This design was run with a modified .lib file in place of the original IHP SG13G2 PDK's. Gate delays, capacitances and power were changed (see the excerpt below), so these are not the results of the original IHP SG13G2. The PDK's .lef, .gds and wire RC files are unchanged.

## config.mk

```make
export PLATFORM = ihp-sg13g2
export DESIGN_NAME = riscv_regfile_mp
export DESIGN_NICKNAME = d
export VERILOG_FILES = /design/src/rtl/riscv_regfile_mp.sv
export SDC_FILE = /design/constraint.sdc
export NUM_CORES = 1
export LEC_CHECK = 0
export BUFFER_PORTS_ARGS = -buffer_cell sg13g2_buf_1
export CORE_UTILIZATION = 40
export CTS_CLUSTER_SIZE = 5
export DETAILED_ROUTE_END_ITERATION = 6
export LIB_FILES = /design/modified/sg13g2_stdcell_typ_1p20V_25C.lib
export SYNTH_ARGS = -nofsm -noshare
export SYNTH_HDL_FRONTEND = slang
export SYNTH_SLANG_ARGS = --single-unit
```

## constraint.sdc

```tcl
create_clock -name clk -period 3 [get_ports clk]
set_input_delay 0.6 -clock clk [delete_from_list [all_inputs] [get_ports clk]]
set_output_delay 0.6 -clock clk [all_outputs]
set_load 0.005 [all_outputs]
```

## src/rtl/riscv_regfile_mp.sv

```systemverilog
// RISC-V integer register file: one write port, NUM_READ read ports, hardwired x0,
// optional write-to-read bypass, optional registered read stage and a post-reset clear sequencer.
module riscv_regfile_mp #(
   parameter int DATA_WIDTH   = 32,
   parameter int NUM_REGISTER = 32,
   parameter int NUM_READ     = 2,
   parameter int BYPASS       = 1,
   parameter int READ_REG     = 0
) (
   input  logic                                         clk,
   input  logic                                         reset,
   input  logic                                         reg_wen,
   input  logic [$clog2(NUM_REGISTER)-1:0]              addr_d,
   input  logic [DATA_WIDTH-1:0]                        data_d,
   input  logic [NUM_READ*$clog2(NUM_REGISTER)-1:0]     addr_r,
   output logic [NUM_READ*DATA_WIDTH-1:0]               data_r,
   output logic                                         ready
);

   localparam int SEL_WIDTH = $clog2(NUM_REGISTER);

   typedef enum logic [1:0] {
      ST_CLEAR = 2'b01,
      ST_RUN   = 2'b10
   } state_t;

   state_t                 state;
   state_t                 state_next;
   logic [SEL_WIDTH-1:0]   clr_ptr;
   logic [SEL_WIDTH-1:0]   clr_ptr_next;
   logic                   running;
   logic [DATA_WIDTH-1:0]  regs [NUM_REGISTER];

   always_ff @(posedge clk) begin
      if (reset) begin
         state   <= ST_CLEAR;
         clr_ptr <= SEL_WIDTH'(1);
      end else begin
         state   <= state_next;
         clr_ptr <= clr_ptr_next;
      end
   end

   // The terminal pointer value is the exit condition, so the pointer never wraps.
   always_comb begin
      state_next   = state;
      clr_ptr_next = clr_ptr;
      case (state)
         ST_CLEAR: begin
            if (clr_ptr == SEL_WIDTH'(NUM_REGISTER - 1)) begin
               state_next = ST_RUN;
            end else begin
               clr_ptr_next = clr_ptr + SEL_WIDTH'(1);
            end
         end
         ST_RUN: begin
            state_next = ST_RUN;
         end
         default: begin
            state_next   = ST_CLEAR;
            clr_ptr_next = SEL_WIDTH'(1);
         end
      endcase
   end

   always_ff @(posedge clk) begin
      regs[0] <= '0;
      if (!reset) begin
         if (state == ST_CLEAR) begin
            regs[clr_ptr] <= '0;
         end else if (state == ST_RUN && reg_wen && addr_d != '0) begin
            regs[addr_d] <= data_d;
         end
      end
   end

   assign running = (state == ST_RUN) && !reset;
   assign ready   = (state == ST_RUN);

   for (genvar i = 0; i < NUM_READ; i++) begin : g_port
      logic [SEL_WIDTH-1:0]  sel;
      logic [DATA_WIDTH-1:0] rd_val;

      assign sel = addr_r[i*SEL_WIDTH +: SEL_WIDTH];

      // Zero while clearing or in reset so stale contents never leak out.
      assign rd_val = (!running || sel == '0)                      ? '0     :
                      (BYPASS != 0 && reg_wen && addr_d == sel)    ? data_d :
                                                                     regs[sel];

      if (READ_REG != 0) begin : g_reg
         logic [DATA_WIDTH-1:0] rd_q;
         always_ff @(posedge clk) begin
            if (reset) begin
               rd_q <= '0;
            end else begin
               rd_q <= rd_val;
            end
         end
         assign data_r[i*DATA_WIDTH +: DATA_WIDTH] = rd_q;
      end else begin : g_comb
         assign data_r[i*DATA_WIDTH +: DATA_WIDTH] = rd_val;
      end
   end

endmodule

```

## ihp-sg13g2_excerpts/config.mk

```make
# Excerpt of ihp-sg13g2/config.mk
# A value set with ?= is a default, which the design's own settings replace.
export DONT_USE_CELLS += \
sg13g2_lgcp_1 \
sg13g2_sighold \
sg13g2_slgcp_1 \
sg13g2_dfrbp_2
export CORE_MARGIN ?= 17.5
export PLACE_DENSITY ?= 0.65
export MIN_ROUTING_LAYER    ?= Metal2
export MAX_ROUTING_LAYER    ?= Metal5
```

## ihp-sg13g2_excerpts/tech.lef

```lef
# Excerpt of ihp-sg13g2/lef/sg13g2_tech.lef
LAYER Metal1
  TYPE ROUTING ;
  DIRECTION HORIZONTAL ;
  PITCH 0.42 ;
  WIDTH 0.16 ;
END Metal1
LAYER Metal2
  TYPE ROUTING ;
  DIRECTION VERTICAL ;
  PITCH 0.48 ;
  WIDTH 0.20 ;
END Metal2
LAYER Metal3
  TYPE ROUTING ;
  DIRECTION HORIZONTAL ;
  PITCH 0.42 ;
  WIDTH 0.20 ;
END Metal3
LAYER Metal4
  TYPE ROUTING ;
  DIRECTION VERTICAL ;
  PITCH 0.48 ;
  WIDTH 0.20 ;
END Metal4
LAYER Metal5
  TYPE ROUTING ;
  DIRECTION HORIZONTAL ;
  PITCH 0.42 ;
  WIDTH 0.20 ;
END Metal5
# Excerpt of ihp-sg13g2/lef/sg13g2_stdcell.lef
SITE CoreSite
  CLASS CORE ;
  SIZE 0.48 BY 3.78 ;
END CoreSite
```

## ihp-sg13g2_excerpts/setRC.tcl

```tcl
# Excerpt of ihp-sg13g2/setRC.tcl
# kohm/um and pF/um, for estimates until the routed wires are extracted.
set_layer_rc -layer Metal2 -resistance 2.53519E-03 -capacitance 1.69121E-04
set_layer_rc -layer Metal3 -resistance 1.54329E-03 -capacitance 1.82832E-04
set_layer_rc -layer Metal4 -resistance 6.31424E-04 -capacitance 1.66454E-04
set_layer_rc -layer Metal5 -resistance 6.84051E-04 -capacitance 8.57431E-05
set_wire_rc -signal -resistance 2.07259E-03 -capacitance 1.73072E-04
set_wire_rc -clock -resistance 2.48603E-03 -capacitance 1.44812E-04
```

## ihp-sg13g2_excerpts/modified/cells.lib

```liberty
/* modified .lib: these are not the original PDK's values */
/* Excerpt of the modified library that the flow read. It holds, for a selection of cell families,
   the type with the most total area after synthesis of the first run. It also covers part of the
   worst setup path after layout of the first run. Delay tables are given for some arcs of that
   path, cut to the rows and columns near its slews and loads. Of an arc's conditions, only those
   that set its delay on the path are kept. The other tables are samples, cut to their first index
   points. Other cells, attributes and tables are omitted. */
/* /design/modified/sg13g2_stdcell_typ_1p20V_25C.lib (modified) */
library (sg13g2_stdcell_typ_1p20V_25C) {
  delay_model : table_lookup;
  capacitive_load_unit (1,pf);
  leakage_power_unit : "1pW";
  time_unit : "1ns";
  voltage_unit : "1V";
  nom_voltage : 1.2;
  power_lut_template (POWER_7x7ds1) {
    variable_1 : input_transition_time;
    variable_2 : total_output_net_capacitance;
  }
  lu_table_template (TIMING_DELAY_7x7ds1) {
    variable_1 : input_net_transition;
    variable_2 : total_output_net_capacitance;
  }
  power_lut_template (passive_POWER_7x1ds1) {
    variable_1 : input_transition_time;
  }
  cell (sg13g2_a21o_1) {
    area : 12.7008;
    pin (X) {
      direction : "output";
      function : "((A1*A2)+B1)";
      max_capacitance : 0.3;
      timing () {
        related_pin : "B1";
        timing_sense : positive_unate;
        timing_type : combinational;
        when : "(A1 * !A2)";
        cell_fall (TIMING_DELAY_7x7ds1) {
          index_1 ("0.0186, 0.0966");
          index_2 ("0.001, 0.0234");
          values ( \
            "0.153238, 0.26308", \
            "0.208335, 0.31881" \
          );
        }
      }
    }
    pin (A1) {
      direction : "input";
      capacitance : 0.00252735;
    }
    pin (A2) {
      direction : "input";
      capacitance : 0.00261083;
    }
    pin (B1) {
      direction : "input";
      capacitance : 0.00244742;
    }
  }
  cell (sg13g2_a221oi_1) {
    area : 14.5152;
    cell_leakage_power : 203.634;
    pin (Y) {
      direction : "output";
      function : "!((A1*A2)+(B1*B2)+C1)";
      max_capacitance : 0.3;
      timing () {
        related_pin : "A1";
        timing_sense : negative_unate;
        timing_type : combinational;
        when : "(A2 * B1 * !B2 * !C1)";
        cell_rise (TIMING_DELAY_7x7ds1) {
          index_1 ("0.0186, 0.0966");
          index_2 ("0.0234, 0.039, 0.0648");
          values ( \
            "0.522495, 0.756366, 1.14187", \
            "0.57426, 0.808712, 1.19613" \
          );
        }
      }
      timing () {
        related_pin : "A2";
        timing_sense : negative_unate;
        timing_type : combinational;
        when : "(A1 * !B1 * !B2 * !C1)";
        cell_fall (TIMING_DELAY_7x7ds1) {
          index_1 ("0.6408, 1.263, 2.5074");
          index_2 ("0.001, 0.0234");
          values ( \
            "0.337853, 0.63216", \
            "0.453876, 0.859585", \
            "0.606818, 1.17354" \
          );
        }
      }
      internal_power () {
        related_pin : "C1";
        rise_power (POWER_7x7ds1) {
          index_1 ("0.0186, 0.0966");
          index_2 ("0.001, 0.0234, 0.039");
          values ( \
            "0.00352849, 0.00382433, 0.00382531", \
            "0.00339283, 0.00359806, 0.0036308" \
          );
        }
      }
    }
    pin (A1) {
      direction : "input";
      capacitance : 0.00275889;
    }
    pin (A2) {
      direction : "input";
      capacitance : 0.0027923;
    }
    pin (B1) {
      direction : "input";
      capacitance : 0.00271981;
    }
    pin (B2) {
      direction : "input";
      capacitance : 0.00280915;
    }
    pin (C1) {
      direction : "input";
      capacitance : 0.00265599;
    }
  }
  cell (sg13g2_and2_1) {
    area : 9.072;
    cell_leakage_power : 151.371;
    pin (X) {
      direction : "output";
      function : "(A*B)";
      max_capacitance : 0.3;
      timing () {
        related_pin : "A";
        timing_sense : positive_unate;
        timing_type : combinational;
        cell_rise (TIMING_DELAY_7x7ds1) {
          index_1 ("0.0186, 0.0966, 0.174");
          index_2 ("0.001, 0.0234");
          values ( \
            "0.0822089, 0.167502", \
            "0.122124, 0.208624", \
            "0.148318, 0.235842" \
          );
        }
      }
    }
    pin (A) {
      direction : "input";
      capacitance : 0.0033816;
    }
    pin (B) {
      direction : "input";
      capacitance : 0.00337304;
    }
  }
  cell (sg13g2_buf_16) {
    area : 45.36;
    pin (X) {
      direction : "output";
      function : "A";
      max_capacitance : 4.8;
      timing () {
        related_pin : "A";
        timing_sense : positive_unate;
        timing_type : combinational;
        cell_rise (TIMING_DELAY_7x7ds1) {
          index_1 ("0.0186, 0.0966");
          index_2 ("0.001, 0.3744");
          values ( \
            "0.0559696, 0.129942", \
            "0.09361, 0.168776" \
          );
        }
      }
    }
    pin (A) {
      direction : "input";
      capacitance : 0.0185844;
    }
  }
  cell (sg13g2_buf_2) {
    area : 9.072;
    cell_leakage_power : 245.086;
    pin (X) {
      direction : "output";
      function : "A";
      max_capacitance : 0.6;
      timing () {
        related_pin : "A";
        timing_sense : positive_unate;
        timing_type : combinational;
        cell_fall (TIMING_DELAY_7x7ds1) {
          index_1 ("0.0186, 0.0966, 0.174, 0.3294, 0.6408, 1.263");
          index_2 ("0.001, 0.0468, 0.078");
          values ( \
            "0.0610477, 0.122568, 0.157706", \
            "0.0973287, 0.160149, 0.195372", \
            "0.121182, 0.185907, 0.221283", \
            "0.154834, 0.224317, 0.259635", \
            "0.200369, 0.278554, 0.314848", \
            "0.25536, 0.348347, 0.386094" \
          );
        }
      }
    }
    pin (A) {
      direction : "input";
      capacitance : 0.00285499;
    }
  }
  cell (sg13g2_dfrbpq_1) {
    area : 48.9888;
    cell_leakage_power : 362.466;
    pin (Q) {
      direction : "output";
      function : "IQ";
      max_capacitance : 0.3;
      timing () {
        related_pin : "CLK";
        timing_sense : non_unate;
        timing_type : rising_edge;
        cell_rise (TIMING_DELAY_7x7ds1) {
          index_1 ("0.0186, 0.0966, 0.174");
          index_2 ("0.001, 0.0234, 0.039");
          values ( \
            "0.27042, 0.383292, 0.458229", \
            "0.335418, 0.449284, 0.524422", \
            "0.379825, 0.493482, 0.568601" \
          );
        }
      }
    }
    pin (CLK) {
      direction : "input";
      capacitance : 0.00321283;
      internal_power () {
        rise_power (passive_POWER_7x1ds1) {
          index_1 ("0.0186, 0.0966");
          values ( \
            "0.00618621, 0.00596988" \
          );
        }
      }
    }
    pin (D) {
      direction : "input";
      capacitance : 0.00164676;
    }
    pin (RESET_B) {
      direction : "input";
      capacitance : 0.00590053;
    }
    ff (IQ,IQN) {
      clear : "RESET_B'";
      clocked_on : "CLK";
      next_state : "D";
    }
  }
  cell (sg13g2_inv_1) {
    area : 5.4432;
    cell_leakage_power : 47.8824;
    pin (Y) {
      direction : "output";
      function : "!(A)";
      max_capacitance : 0.3;
      timing () {
        related_pin : "A";
        timing_sense : negative_unate;
        timing_type : combinational;
        cell_rise (TIMING_DELAY_7x7ds1) {
          index_1 ("0.0186, 0.0966, 0.174");
          index_2 ("0.001, 0.0234");
          values ( \
            "0.0250889, 0.103574", \
            "0.0485967, 0.155402", \
            "0.0603403, 0.196457" \
          );
        }
      }
    }
    pin (A) {
      direction : "input";
      capacitance : 0.00355564;
    }
  }
  cell (sg13g2_mux2_1) {
    area : 18.144;
    cell_leakage_power : 172.437;
    pin (X) {
      direction : "output";
      function : "(!S*A0)+(S*A1)";
      max_capacitance : 0.3;
      internal_power () {
        related_pin : "S";
        rise_power (POWER_7x7ds1) {
          index_1 ("0.0186, 0.0966");
          index_2 ("0.001, 0.0234, 0.039");
          values ( \
            "0.00608144, 0.00633644, 0.00635486", \
            "0.00602024, 0.00626231, 0.00630144" \
          );
        }
      }
    }
    pin (A0) {
      direction : "input";
      capacitance : 0.00319763;
    }
    pin (A1) {
      direction : "input";
      capacitance : 0.0033173;
    }
    pin (S) {
      direction : "input";
      capacitance : 0.00580786;
    }
  }
  cell (sg13g2_mux4_1) {
    area : 38.1024;
    pin (X) {
      direction : "output";
      function : "(A0*(!S0*!S1))+(A1*(S0*!S1))+(A2*(!S0*S1))+(A3*(S0*S1))";
      max_capacitance : 0.3;
      timing () {
        related_pin : "S1";
        timing_sense : negative_unate;
        timing_type : combinational;
        when : "(A0 * !A2 * !S0)";
        cell_fall (TIMING_DELAY_7x7ds1) {
          index_1 ("0.0186, 0.0966");
          index_2 ("0.001, 0.0234");
          values ( \
            "0.110797, 0.193357", \
            "0.146013, 0.227278" \
          );
        }
      }
    }
    pin (A0) {
      direction : "input";
      capacitance : 0.00319976;
    }
    pin (A1) {
      direction : "input";
      capacitance : 0.0031737;
    }
    pin (A2) {
      direction : "input";
      capacitance : 0.00319821;
    }
    pin (A3) {
      direction : "input";
      capacitance : 0.00326923;
    }
    pin (S0) {
      direction : "input";
      capacitance : 0.0094861;
    }
    pin (S1) {
      direction : "input";
      capacitance : 0.00577076;
    }
  }
  cell (sg13g2_nand2_1) {
    area : 7.2576;
    cell_leakage_power : 95.0574;
    pin (Y) {
      direction : "output";
      function : "!(A*B)";
      max_capacitance : 0.3;
      timing () {
        related_pin : "A";
        timing_sense : negative_unate;
        timing_type : combinational;
        cell_rise (TIMING_DELAY_7x7ds1) {
          index_1 ("0.0186, 0.0966");
          index_2 ("0.001, 0.0234, 0.039");
          values ( \
            "0.0238539, 0.0912033, 0.136601", \
            "0.0458909, 0.135989, 0.183006" \
          );
        }
      }
    }
    pin (A) {
      direction : "input";
      capacitance : 0.00300137;
    }
    pin (B) {
      direction : "input";
      capacitance : 0.00309724;
    }
  }
  cell (sg13g2_nor2b_1) {
    area : 9.072;
    cell_leakage_power : 169.335;
    pin (Y) {
      direction : "output";
      function : "!(A+!B_N)";
      max_capacitance : 0.3;
      timing () {
        related_pin : "A";
        timing_sense : negative_unate;
        timing_type : combinational;
        cell_rise (TIMING_DELAY_7x7ds1) {
          index_1 ("0.0186, 0.0966");
          index_2 ("0.001, 0.0234");
          values ( \
            "0.0494508, 0.235323", \
            "0.0815557, 0.284704" \
          );
        }
      }
    }
    pin (A) {
      direction : "input";
      capacitance : 0.00277731;
    }
    pin (B_N) {
      direction : "input";
      capacitance : 0.00215263;
    }
  }
  cell (sg13g2_o21ai_1) {
    area : 9.072;
    cell_leakage_power : 157.034;
    pin (Y) {
      direction : "output";
      function : "!((A1+A2)*B1)";
      max_capacitance : 0.3;
      timing () {
        related_pin : "A1";
        timing_sense : negative_unate;
        timing_type : combinational;
        cell_rise (TIMING_DELAY_7x7ds1) {
          index_1 ("0.0186, 0.0966, 0.174");
          index_2 ("0.001, 0.0234, 0.039");
          values ( \
            "0.0975886, 0.326495, 0.483237", \
            "0.139209, 0.373807, 0.530961", \
            "0.166271, 0.414297, 0.572027" \
          );
        }
      }
    }
    pin (A1) {
      direction : "input";
      capacitance : 0.00465274;
    }
    pin (A2) {
      direction : "input";
      capacitance : 0.00461003;
    }
    pin (B1) {
      direction : "input";
      capacitance : 0.00442929;
    }
  }
  cell (sg13g2_or3_1) {
    area : 12.7008;
    cell_leakage_power : 117.046;
    pin (X) {
      direction : "output";
      function : "(A+B+C)";
      max_capacitance : 0.3;
      timing () {
        related_pin : "A";
        timing_sense : positive_unate;
        timing_type : combinational;
        cell_rise (TIMING_DELAY_7x7ds1) {
          index_1 ("0.0186, 0.0966, 0.174");
          index_2 ("0.001, 0.0234, 0.039");
          values ( \
            "0.0645564, 0.132197, 0.175907", \
            "0.105442, 0.173477, 0.217147", \
            "0.133239, 0.202366, 0.245998" \
          );
        }
      }
    }
    pin (A) {
      direction : "input";
      capacitance : 0.00233481;
    }
    pin (B) {
      direction : "input";
      capacitance : 0.00227487;
    }
    pin (C) {
      direction : "input";
      capacitance : 0.00216277;
    }
  }
  cell (sg13g2_tiehi) {
    area : 7.2576;
    cell_leakage_power : 51.0982;
    pin (L_HI) {
      direction : "output";
      function : "1";
    }
  }
  cell (sg13g2_xnor2_1) {
    area : 14.5152;
    cell_leakage_power : 132.442;
    pin (Y) {
      direction : "output";
      function : "!(A^B)";
      max_capacitance : 0.3;
      timing () {
        related_pin : "A";
        timing_sense : non_unate;
        timing_type : combinational;
        cell_rise (TIMING_DELAY_7x7ds1) {
          index_1 ("0.0186, 0.0966");
          index_2 ("0.001, 0.0234, 0.039");
          values ( \
            "0.0592917, 0.203192, 0.301218", \
            "0.0893122, 0.238255, 0.336678" \
          );
        }
      }
    }
    pin (A) {
      direction : "input";
      capacitance : 0.0069148;
    }
    pin (B) {
      direction : "input";
      capacitance : 0.00625862;
    }
  }
}
```

(results with the modified .lib)
# Word level (Yosys, flattened, before mapping)
# Memories as Yosys holds them, arrays and structs flattened.
# Cells that the tools add are included.
dict set report word_totals {
  register_bits 7
  ramBits 1024
  in_bits 50
  output_inout_bits 65
  elab_cells 44
  memories 1
}
dict set report op_classes {
  add_sub_neg 1
  eq_ne 7
  mux 18
  bitwise_logic 1
  reduce_logical 14
}
# name words width rd rd_clocked_by_memory_dff write_ports line_no
set memory_table {}
lappend memory_table {regs 32 32 2 0 2 32} ;# logic [DATA_WIDTH-1:0] regs [NUM_REGISTER];
# operator n
set ops {}
lappend ops {{$mux 32} 5}
lappend ops {{$reduce_or 32->1} 1}
lappend ops {{$eq 5x5->1} 2}
lappend ops {{$logic_not 5->1} 2}
lappend ops {{$mux 5} 2}
lappend ops {{$pmux 5 s2} 1}
lappend ops {{$mux 1} 8}
lappend ops {{$add 5x1->5 const B} 1}
lappend ops {{$eq 5x5->1 const B} 1}
lappend ops {{$logic_and 1x1->1} 5}
lappend ops {{$reduce_bool 5->1} 1}
lappend ops {{$ne 2x2->1 const B} 2}
lappend ops {{$pmux 2 s2} 1}
lappend ops {{$eq 2x1->1 const B} 1}
lappend ops {{$eq 2x2->1 const B} 1}
lappend ops {{$logic_not 1->1} 2}
lappend ops {{$logic_or 1x1->1} 2}
lappend ops {{$mux 2} 1}
lappend ops {{$reduce_and 2->1} 1}
lappend ops {{$not 1->1} 1}

# Longest topological paths before layout
# Gate-level depths: netlist of the first run.
dict set report logic_depth {
  word_depth 9
  depth_mapped 13
  mapped_depth_nobuf 7
}

# Least setup slack after synthesis of the first run
# Ideal clock, no wire load.
dict set report synth_timing {
  path_type {input to output}
  start {input port addr_r[0]}
  end {output port data_r[18]}
  arrival_time_ns 2.039
  t_required_ns 2.400
  setup_slack_ns 0.361
  stages 8
  path_buffers 5
  cell_sequence {buf_4 buf_4 buf_4 buf_4 buf_2 mux4_1 a221oi_1 o21ai_1}
}
dict set report synth_via {
  elab_chain_len 4
  elab_cells_between_ends 7
  classes_between {eq/ne (1); mux (2); reduce/logical (3); memory (1)}
}
# item line_no
set synth_lines {}
lappend synth_lines {{from (decl)} 15} ;# input logic [NUM_READ*$clog2(NUM_REGISTER)-1:0] addr_r,
lappend synth_lines {{branches (longest 3 deep; another with $mem_v2 32x32)} --}
lappend synth_lines {{$mux 32 (*)} 87} ;# assign rd_val = (!running || sel == '0) ? '0 :
lappend synth_lines {{to (decl)} 16} ;# output logic [NUM_READ*DATA_WIDTH-1:0] data_r,
# Mark *: on every way between the ends.

# Worst setup path after layout of the first run
dict set report layout_timing {
  start {input port addr_r[6]}
  end {output port data_r[38]}
}
# The elaborated chain is that of the path after synthesis.

# Use of the excerpt's cells after synthesis of the first run
# lib_cell n area_um2
set synth_cell_usage {}
lappend synth_cell_usage {dfrbpq_1 1031 50507.5}
lappend synth_cell_usage {mux2_1 1241 22516.7}
lappend synth_cell_usage {mux4_1 320 12192.8}
lappend synth_cell_usage {a221oi_1 173 2511.1}
lappend synth_cell_usage {o21ai_1 257 2331.5}
lappend synth_cell_usage {buf_2 232 2104.7}
lappend synth_cell_usage {a21o_1 89 1130.4}
lappend synth_cell_usage {nand2_1 154 1117.7}
lappend synth_cell_usage {nor2b_1 115 1043.3}
lappend synth_cell_usage {buf_16 15 680.4}
lappend synth_cell_usage {and2_1 43 390.1}
lappend synth_cell_usage {inv_1 43 234.1}
lappend synth_cell_usage {xnor2_1 10 145.2}
lappend synth_cell_usage {or3_1 2 25.4}
lappend synth_cell_usage {tiehi 1 7.3}
lappend synth_cell_usage {{other types (23)} 723 8241.1}
lappend synth_cell_usage {total 4449 105179.0}

# Worst setup path after layout of the first run, arc by arc
# Loads are pin plus wire capacitance. Wire resistance can move a delay away from a plain table lookup.
dict set report layout_path_start {
  path_type {input to output}
  port_arrival_ns 0.6000
}
# lib_cell arc edges wire_delay_in_ns in_slew_ns load_pF arc_delay_ns t_out_ns
set layout_path_arcs {}
lappend layout_path_arcs {buf_16 {A -> X} {rise -> rise} 0.0002 0.0004 0.0202 0.0509 0.6511}
lappend layout_path_arcs {buf_16 {A -> X} {rise -> rise} 0.0002 0.0181 0.1246 0.0734 0.7248}
lappend layout_path_arcs {buf_16 {A -> X} {rise -> rise} 0.0142 0.0513 0.0265 0.0768 0.8157}
lappend layout_path_arcs {buf_4 {A -> X} {rise -> rise} 0.0003 0.0220 0.0493 0.1109 0.9270}
lappend layout_path_arcs {mux4_1 {S1 -> X} {rise -> fall} 0.0020 0.0638 0.0191 0.1970 1.1260}
lappend layout_path_arcs {a221oi_1 {A1 -> Y} {fall -> rise} 0.0005 0.0931 0.0368 0.7731 1.8997}
lappend layout_path_arcs {a221oi_1 {A2 -> Y} {rise -> fall} 0.0016 0.8629 0.0070 0.4689 2.3702}
lappend layout_path_arcs {buf_2 {A -> X} {fall -> fall} 0.0001 0.3326 0.0077 0.1654 2.5357}
lappend layout_path_arcs {a21o_1 {B1 -> X} {fall -> fall} 0.0001 0.0378 0.0035 0.1791 2.7148}
lappend layout_path_arcs {buf_2 {A -> X} {fall -> fall} 0.0000 0.0486 0.0159 0.0950 2.8099}
dict set report layout_capture {
  arrival_time_ns 2.8104
  t_required_ns 2.4000
  setup_slack_ns -0.4104
}

(results with the modified .lib)
==> results.py, run 1 <==
metrics = {
    "global_routing": {
        "antenna_found_initial": 0,
        "globalRoute.totalOverflow": 0,
        "grt_pass1_wl_um": 395000,
        "grt.total_usage_pct": 11.8,
        "grt_max_degree": 17,
        "grt_pass1_vias": 44500,
    },
    "routing": {
        "totalWireLength_um": 283000,
        "vias_per_cell": 6.58,
        "via_count": 43000,
        "wire_per_inst_um": 43.3,
        "first_pass_iters": 5,
        "drc_errors": 0,
        "drt.antenna.violating_nets": 0,
        "drt_iter0_markers": 2788,
    },
    "setup_path": {
        "crit_arrival_ns": 2.81,
        "worstSetupEndpointType": "output port",
        "r2r-start": "state[0]",
        "reg2reg_depth": 9,
        "cp-start-kind": "input pin",
        "path_max_fanout": 5,
        "critical_path_class": "in -> out",
        "critPathRequiredTime_ns": 2.40,
        "rrSetupSlack_ns": 0.29,
        "r2r_end": "regs[1][30]",
    },
    "synthesis": {
        "synth.area.top_cells": "dfrbpq_1, mux2_1, mux4_1",
        "synth_xor_area_share_pct": 0.138,
        "synth_comb_area_leader": "multiplexers",
        "muxShareOfSynthArea_pct": 33.0,
        "syn_inst": 4449,
        "synthSimpleGateAreaFrac_pct": 4.30,
        "synth_top_area_share_pct": 48.0,
        "synth_top_area_cell": "dfrbpq_1",
        "synth_cell_types": 38,
        "ys_dominant_reg_cell": "dfrbpq_1",
        "ys_seq_area_share_pct": 48.0,
        "ys_seq_elements": 1031,
        "synth_warnings": 1,
        "synthTopCellsByCount": "mux2_1, dfrbpq_1, mux4_1",
        "synth_compound_area_share_pct": 7.56,
        "synth_most_common_cell": "mux2_1",
        "syn_area_per_cell_um2": 23.6,
        "syn_area_mm2": 0.105,
    },
    "sta": {
        "max_slew_margin_pct": 62.9,
        "final.setup.tns_ns": -3.86,
        "rsz0062_at_grt": "true",
        "drv_fanout": 1,
        "drv_slew": 0,
        "worstMarginPinSlew_ns": 0.931,
        "setup_ws_ns": -0.410,
        "setup_violations": 46,
        "fin_skew_ns": 0.0126,
        "max_freq_ghz": 0.293,
        "period_needed_ns": 3.41,
        "finalHoldViolCount": 0,
        "finalCritPeriodShare_pct": 114,
    },
    "floorplan": {
        "die_h_um": 548,
        "dieArea_mm2": 0.300,
        "ios": 115,
        "nWellTaps": 0,
        "std_cell_rows": 135,
        "die_w_um": 548,
        "initial_utilization_pct": 40.2,
        "core_mm2": 0.261,
    },
    "cts": {
        "cts.root.buffer_cell": "buf_16",
        "cts_tree": "done",
        "clk_pin_slew_ns": 0.02,
        "cts_made_buffers": 256,
        "holdBufCountCts": 0,
        "cts.sinks": 1031,
        "cts_max_level": 5,
        "clockBufferDepth": 4,
        "clk_latency_ns": 0.46,
    },
    "finish": {
        "nets": 6569,
        "drive_gt1_share_pct": 18.6,
        "area_growth_pct": 30.9,
        "antenna_cells": 0,
    },
    "status": {
        "violations": "max-fanout violations, negative setup slack",
        "status": "finished, violations left",
    },
    "placed_design": {
        "gp_congestion": 0.494,
        "port_buffers": 114,
        "hpwlAfterDp_um": 210000,
        "dp_slack_ns": -0.847,
    },
    "hold_path": {
        "hold_start": "reset",
        "holdPathStages": 3,
        "hold_path_class": "in -> reg",
        "worstHoldEndpoint": "clr_ptr[0]",
    },
    "run": {
        "drv_cap": 0,
    },
    "power": {
        "switching_share_pct": 26.0,
        "power_frac_comb_pct": 7.1,
        "intPower_mw": 19.6,
        "seqPwrFrac_pct": 39.4,
        "switchingPower_mw": 6.91,
        "p_leak_nw": 8200,
        "clkPwrFrac_pct": 53.5,
        "vdd_drop_max_v": 0.00827,
        "power_density_mw_per_mm2": 193,
        "power.total_mw": 26.5,
    },
}
[sequential cells by signal, summed over array words and instances (netlist names)]
register  cells
state         2
clr_ptr       5
regs       1024
[cell usage in the layout (no fill, tap or decap), types with 146 or more instances in the layout]
| cell | Yosys | routed |
|---|---|---|
| a221oi_1 | 173 | 173 |
| buf_1 | 108 | 453 |
| buf_16 | 15 | 374 |
| buf_2 | 232 | 324 |
| buf_4 | 117 | 179 |
| buf_8 | 77 | 242 |
| dfrbpq_1 | 1031 | 1026 |
| mux2_1 | 1241 | 1241 |
| mux4_1 | 320 | 320 |
| nand2_1 | 154 | 146 |
| o21ai_1 | 257 | 257 |
| tiehi | 1 | 1031 |
[through the flow]
stage	hold WS [ns]	instance area, um2	util [%]	instances
final	0.475	138000	52.7	6534
after global routing	0.424	138000	52.7	6534
after CTS	0.403	136000	51.9	6493
after detailed placement	0.484	120000	45.9	6137
after global placement	0.485	120000	45.9	6132
after floorplan	0.467	113000	-	5510
[what timing repair did]
| action | CTS | global route |
|---|---|---|
| resized for setup | 325 | 208 |
| setup buffers | 94 | 61 |
| endpoints found under the setup margin | 64 | 64 |
| cloned | 0 | 0 |
| pin swaps | 103 | 90 |
[area by class of cell]
class	count	area (um2)
tie	1063	7710
multi-input combinational	2823	47700
clock inverter	1	5.44
clock buffer	272	12300
inverter	44	249
timing repair buffer	1300	19200
fill	13300	124000
sequential	1031	50500
[kinds of logic (layout without fill, tap and decap cells)]
family	count (synthesis)	count (layout)
XOR/XNOR	10	10
AND/OR/NAND/NOR	525	525
multiplexers	1561	1561
other	2	1063
flip-flops	1031	1031
buffers and inverters	593	1617
AO/OA/AOI/OAI	727	727
[power groups by stage]
stage	logic, mW	clock network [mW]	registers [mW]
global placement	1.66	0	10.5
floorplan	1.07	0	10.5
finish	1.90	14.2	10.5
global route	2.00	14.8	10.5
detailed placement	1.67	0	10.5
CTS	1.78	14.2	10.5
[worst max path at each step]
| stage | startpoint | end | slack [ns] | cells after the start |
|---|---|---|---|---|
| 2_1_floorplan | addr_r[0] | data_r[18] | 0.36 | 8 |
| 3_3_place_gp | addr_r[5] | data_r[38] | -0.73 | 12 |
| 3_5_place_dp | addr_r[5] | data_r[42] | -0.85 | 15 |
| 4_1_cts | addr_r[5] | data_r[38] | -0.35 | 10 |
| 5_1_grt | regs[6][6] | data_r[38] | -0.48 | 8 |
| 6_report | addr_r[6] | data_r[38] | -0.41 | 10 |
[per-layer routing]
metal	global-route usage, %	routed length, um
Metal4	0.424	10900
Metal3	20.6	136000
Metal2	26.5	136000
Metal5	0.0526	475
[worst max-delay path, cell delays in order]
cell and delay [ns]:
buf_16 0.05, buf_16 0.07, buf_16 0.08, buf_4 0.11, mux4_1 0.20, a221oi_1 0.77, a221oi_1 0.47, buf_2 0.17
a21o_1 0.18, buf_2 0.10
Power figures use the tool's default switching activity.
==> run 2, diff against run 1 <==
--- a/config.mk
+++ b/config.mk
@@ -5,10 +5,12 @@
 export SDC_FILE = /design/constraint.sdc
 export NUM_CORES = 1
 export LEC_CHECK = 0
+export ABC_AREA = 1
 export BUFFER_PORTS_ARGS = -buffer_cell sg13g2_buf_1
 export CORE_UTILIZATION = 40
 export CTS_CLUSTER_SIZE = 5
 export DETAILED_ROUTE_END_ITERATION = 6
+export GPL_TIMING_DRIVEN = 0
 export LIB_FILES = /design/modified/sg13g2_stdcell_typ_1p20V_25C.lib
 export SYNTH_ARGS = -nofsm -noshare
 export SYNTH_HDL_FRONTEND = slang
(results with the modified .lib)
==> run 2 against run 1 <==
  * The flow finishes with violations (design-rule violations, max-fanout violations, negative setup slack)
  * Core utilization fell by 0.14 points
  * Non-clock buffer count increased by 706
  * Sequential power is essentially flat
  * Design area grew 23%
  * Area after synthesis up 24%
  * Largest cell class is now multi-input combinational cells
==> results.py, run 2 <==
metrics = {
    "finish": {
        "nets": 13000,
        "final_cell_mix": "nand2_1, nand3_1, tiehi",
        "reg.largest.list": "regs: 1024 flops, clr_ptr: 5 flops, state: 2 flops",
        "drive_gt1_share_pct": 17.3,
        "antenna_cells": 0,
        "regMostFlops": "regs",
        "area_growth_pct": 30.3,
        "largest_reg_flops": 1024,
        "layout_commonest_cell": "nand2_1",
    },
    "floorplan": {
        "die_w_um": 606,
        "nWellTaps": 0,
        "ios": 115,
        "std_cell_rows": 150,
        "die_h_um": 606,
        "dieArea_mm2": 0.367,
        "core_mm2": 0.324,
        "initial_utilization_pct": 40.3,
    },
    "synthesis": {
        "syn_inst": 10600,
        "synth_top_area_cell": "dfrbpq_1",
        "ys_dominant_reg_cell": "dfrbpq_1",
        "syn_area_mm2": 0.130,
        "synth_top_area_share_pct": 38.7,
        "ys_seq_area_share_pct": 38.7,
        "synthTopCellsByCount": "nand2_1, nand3_1, dfrbpq_1",
        "synth_most_common_cell": "nand2_1",
        "synth_warnings": 1,
        "syn_area_per_cell_um2": 12.3,
        "synth.area.top_cells": "dfrbpq_1, nand2_1, nand3_1",
        "synth_cell_types": 27,
        "ys_seq_elements": 1031,
    },
    "cts": {
        "holdBufCountCts": 0,
        "cts.sinks": 1031,
        "cts_max_level": 5,
        "cts.root.buffer_cell": "buf_16",
        "clockBufferDepth": 4,
        "cts_tree": "done",
        "cts_made_buffers": 256,
        "clk_latency_ns": 0.58,
        "clk_pin_slew_ns": 0.02,
    },
    "sta": {
        "drv_fanout": 1,
        "setup_violations": 60,
        "period_needed_ns": 3.21,
        "drv_slew": 0,
        "finalHoldViolCount": 0,
        "whs_ns": 0.415,
        "worstMarginPinSlew_ns": 0.765,
        "max_slew_margin_pct": 69.5,
        "fin_skew_ns": 0.0752,
        "setup_ws_ns": -0.215,
        "max_freq_ghz": 0.311,
        "finalCritPeriodShare_pct": 107,
        "rsz0062_at_grt": "true",
    },
    "setup_path": {
        "crit_top_cell": "buf_16",
        "path_cells": "buf_16 > inv_16 > buf_16 > buf_16 > buf_16 > buf_1 > buf_8 > buf_8 > buf_16 > nand3_1 > nand3_1 > nand3_1 > nand2_1 > nand2_1 > nand2_1 > nand2b_2 > inv_2 > buf_2",
        "crit_path_max_incr_delay_ns": 0.45,
        "crit_arrival_ns": 2.61,
        "critical_path.top_delay_family": "simple AND/OR/NAND/NOR gates",
        "worstSetupEndpointType": "output port",
        "critical_path_class": "in -> out",
        "slowest_stage": "nand3_1",
        "cp_num_buf_inv": 11,
        "path_max_fanout": 8,
        "critPathRequiredTime_ns": 2.40,
        "cp-start-kind": "input pin",
    },
    "global_routing": {
        "grt_pass1_wl_um": 831000,
        "grt.total_usage_pct": 21.8,
        "antenna_found_initial": 9,
        "grt_pass1_vias": 79800,
        "grt_max_degree": 17,
        "globalRoute.totalOverflow": 0,
    },
    "routing": {
        "drc_errors": 134,
        "via_count": 90400,
        "wire_per_inst_um": 50.0,
        "vias_per_cell": 6.97,
        "first_pass_iters": 7,
        "drt_iter0_markers": 14300,
        "drt.antenna.violating_nets": 0,
        "totalWireLength_um": 649000,
    },
    "placed_design": {
        "hpwlAfterDp_um": 538000,
        "gp_congestion": 0.815,
        "port_buffers": 98,
        "dp_slack_ns": -1.55,
    },
    "run": {
        "drv_cap": 0,
    },
    "power": {
        "power_density_mw_per_mm2": 171,
        "vdd_drop_max_v": 0.0238,
        "p_leak_nw": 10200,
    },
    "hold_path": {
        "hold_path_class": "in -> reg",
    },
    "status": {
        "status": "finished, violations left",
        "violations": "design-rule violations, max-fanout violations, negative setup slack",
    },
}
run 2: worst paths after layout:
kind,from,end,cells past startpoint,slack (ns)
max,addr_r[0],data_r[28],18,-0.21
min,reset,clr_ptr[0],3,0.41
max reg2reg,state[0],regs[16][28],17,-0.02
min reg2reg,regs[20][23],regs[20][23],2,0.45
run 2: worst min-delay path, delay by kind of cell:
family,cells,cell delay (ns)
buffers and inverters,2,0.17
and+or+nand+nor,1,0.08
run 2: cell families (layout without fill, tap and decap cells):
family / Yosys count / in the layout / share of synthesized area [%]
compound gates: 6 / 6 / 0.0417
simple gates: 7618 / 7618 / 46.7
xor+xnor: 5 / 5 / 0.0556
mux: 41 / 41 / 0.570
flops: 1031 / 1031 / 38.7
buf+inv: 1868 / 3208 / 13.9
other cells: 2 / 1063 / 0.0111
run 2: repair_timing:
item / 4_1_cts / 5_1_grt
setup buffers: 103 / 69
endpoints found under the setup margin: 938 / 448
pin swaps: 269 / 218
gates resized for setup: 1538 / 544
run 2: final cells by class:
class                           count  area [um2]
Sequential cell                  1031       50500
Timing Repair Buffer             1077       13900
Tie cell                         1063        7710
Clock inverter                      1        5.44
Clock buffer                      272       12300
Multi-Input combinational cell   7670       63300
Inverter                          929        5330
Buffer                            929       16900
Fill cell                       18700      154000
run 2: power breakdown:
part	switching [mW]	internal [mW]
logic	3.00	1.06
registers	0.00894	10.4
clock network	6.18	8.40
run 2: per-layer routing:
metal | GRT usage (%) | routed length, um
Metal5 | 2.57 | 42500
Metal4 | 10.1 | 131000
Metal3 | 35.2 | 267000
Metal2 | 40.2 | 209000
run 2: stage by stage:
| stage | instance area, um2 | std cells | util (%) | TNS (ns) | power [mW] |
|---|---|---|---|---|---|
| floorplan | 138000 | 11600 | - | 0 | 12.0 |
| global placement | 139000 | 11700 | 42.9 | -42.78 | 13.3 |
| detailed placement | 145000 | 12500 | 44.7 | -800.30 | 13.6 |
| CTS | 167000 | 12900 | 51.5 | -5.29 | 28.4 |
| global route | 170000 | 13000 | 52.5 | -2.23 | 29.5 |
| finish | 170000 | 13000 | 52.5 | -4.43 | 29.1 |
==> run 3, diff against run 2 <==
--- a/config.mk
+++ b/config.mk
@@ -12,6 +12,7 @@
 export DETAILED_ROUTE_END_ITERATION = 6
 export GPL_TIMING_DRIVEN = 0
 export LIB_FILES = /design/modified/sg13g2_stdcell_typ_1p20V_25C.lib
+export SETUP_SLACK_MARGIN = 0.02
 export SYNTH_ARGS = -nofsm -noshare
 export SYNTH_HDL_FRONTEND = slang
 export SYNTH_SLANG_ARGS = --single-unit
(results with the modified .lib)
==> run 3 against run 2 <==
  * Largest power group unchanged
  * Sequential power is essentially flat
  * Non-clock buffer count grew 14
  * Final cell count grew 0.12%
  * Fmax shrank 1.7%
  * Critical path type unchanged
  * Sequential cell count is the same
  * Power is essentially flat
  * Sequential share of layout area shrank 0.087 points
  * Largest cell class unchanged
  * Combinational power is essentially flat
  * Worst hold slack lost 0.015 ns
  * Routed wire length is essentially flat
  * The flow still finishes with violations (design-rule violations, max-fanout violations, negative setup slack)
==> results.py, run 3 (synthesis results as in run 2) <==
metrics = {
    "setup_path": {
        "worstSetupEndpointType": "output port",
        "path_cells": "buf_16 > nand2b_2 > buf_2 > nor2_2 > buf_8 > buf_16 > buf_16 > buf_16 > buf_1 > nand2_2 > nand3_1 > nor2b_2 > nand2_2 > nand2_2 > nand2_2 > nand2_2 > inv_2 > buf_2",
        "crit_top_cell": "nand2_2",
        "cp-start-kind": "input pin",
        "path_max_fanout": 8,
        "rrSetupSlack_ns": -0.01,
        "r2r_end": "regs[14][30]",
        "crit_arrival_ns": 2.67,
        "endpoint": "data_r[7]",
        "slowest_stage": "nand3_1",
        "critPathRequiredTime_ns": 2.40,
        "critical_path_class": "in -> out",
        "r2r-start": "state[0]",
        "startpoint": "addr_r[3]",
        "crit_path_max_incr_delay_ns": 0.30,
        "reg2reg_depth": 17,
    },
    "sta": {
        "finalCritPeriodShare_pct": 109,
        "setup_ws_ns": -0.270,
        "rsz0062_at_grt": "true",
        "worstMarginPinSlew_ns": 0.778,
        "whs_ns": 0.400,
        "drv_fanout": 1,
        "drv_slew": 0,
        "finalHoldViolCount": 0,
        "max_freq_ghz": 0.306,
        "setup_violations": 55,
        "max_slew_margin_pct": 69.0,
        "fin_skew_ns": 0.0413,
        "period_needed_ns": 3.27,
    },
    "finish": {
        "regMostFlops": "regs",
        "largest_reg_flops": 1024,
        "drive_gt1_share_pct": 17.6,
        "layout_commonest_cell": "nand2_1",
        "final_cell_mix": "nand2_1, nand3_1, tiehi",
        "nets": 13000,
        "reg.largest.list": "regs: 1024 flops, clr_ptr: 5 flops, state: 2 flops",
        "area_growth_pct": 30.7,
    },
    "floorplan": {
        "ios": 115,
        "core_mm2": 0.324,
        "std_cell_rows": 150,
        "die_h_um": 606,
        "dieArea_mm2": 0.367,
        "die_w_um": 606,
        "initial_utilization_pct": 40.3,
        "nWellTaps": 0,
    },
    "routing": {
        "via_count": 90700,
        "first_pass_iters": 7,
        "drt.antenna.violating_nets": 0,
        "totalWireLength_um": 650000,
        "wl_metal4_um": 132000,
        "dr_wl_metal3_um": 266000,
        "vias_per_cell": 6.98,
        "wl_metal2_um": 209000,
        "wire_per_inst_um": 50.0,
        "drc_errors": 61,
        "drt_iter0_markers": 14000,
    },
    "status": {
        "violations": "design-rule violations, max-fanout violations, negative setup slack",
        "status": "finished, violations left",
    },
    "cts": {
        "holdBufCountCts": 0,
        "clk_latency_ns": 0.56,
        "cts.sinks": 1031,
        "cts_tree": "done",
        "cts_max_level": 5,
        "cts.root.buffer_cell": "buf_16",
        "clk_pin_slew_ns": 0.02,
        "clockBufferDepth": 4,
        "cts_made_buffers": 256,
    },
    "global_routing": {
        "grt.total_usage_pct": 21.8,
        "globalRoute.totalOverflow": 0,
        "grt_pass1_wl_um": 831000,
        "grt_pass1_vias": 79900,
        "grt_max_degree": 17,
        "antenna_found_initial": 8,
    },
    "placed_design": {
        "hpwlAfterDp_um": 538000,
        "port_buffers": 98,
        "gp_congestion": 0.815,
    },
    "power": {
        "power.total_mw": 29.1,
        "vdd_drop_max_v": 0.0239,
        "power_density_mw_per_mm2": 171,
        "p_leak_nw": 10200,
    },
    "run": {
        "drv_cap": 0,
    },
    "hold_path": {
        "hold_path_class": "in -> reg",
    },
}
run 3: worst max-delay path, delay by kind of cell:
family	cells	cell delay, ns
AND/OR/NAND/NOR	9	1.26
buffers and inverters	9	0.71
run 3: how the worst min path moves through the flow:
stage	start	endpoint	slack, ns	cells after the start
after CTS	reset	clr_ptr[0]	0.34	3
after global placement	regs[8][26]	regs[8][26]	0.44	2
after floorplan	regs[10][11]	regs[10][11]	0.43	2
final	reset	clr_ptr[0]	0.40	3
after global routing	reset	state[0]	0.33	3
after detailed placement	regs[23][7]	regs[23][7]	0.44	2
run 3: timing repair:
action / in CTS / in global routing
endpoints found under the setup margin: 953 / 540
setup buffers: 104 / 81
hold endpoints to repair: 0 / 0
resized for setup: 1568 / 559
pin swaps: 286 / 210
run 3: power by group:
group / switching, mW / internal, mW
clock: 6.16 / 8.40
combinational: 3.02 / 1.07
sequential: 0.00913 / 10.4
total: 9.19 / 19.9
run 3: layer usage:
metal	GRT usage (%)	part of all wire, %	vias to the layer above
Metal4	10.1	20	2871
Metal1	-	-	37600
Metal5	2.65	6.5	-
Metal3	35.1	41	9990
Metal2	40.4	32	40200
run 3: per-stage QoR:
stage | utilization, % | setup WS, ns | setup TNS (ns) | area [um2] | cells
final | 52.7 | -0.270 | -5.78 | 170000 | 13000
after global routing | 52.7 | -0.170 | -2.78 | 170000 | 13000
after CTS | 51.5 | -0.273 | -5.33 | 167000 | 12900
after detailed placement | 44.7 | -1.55 | -800.30 | 145000 | 12500
after global placement | 42.9 | -0.999 | -42.78 | 139000 | 11700
after floorplan | - | 0.706 | 0 | 138000 | 11600
run 3: final cells by class:
| class | count | area (um2) |
|---|---|---|
| Sequential cell | 1031 | 50500 |
| Fill cell | 18700 | 153000 |
| Multi-Input combinational cell | 7670 | 63400 |
| Buffer | 929 | 16800 |
| Clock inverter | 1 | 5.44 |
| Tie cell | 1063 | 7710 |
| Inverter | 929 | 5330 |
| Antenna cell | 1 | 5.44 |
| Timing Repair Buffer | 1091 | 14400 |
| Clock buffer | 272 | 12300 |
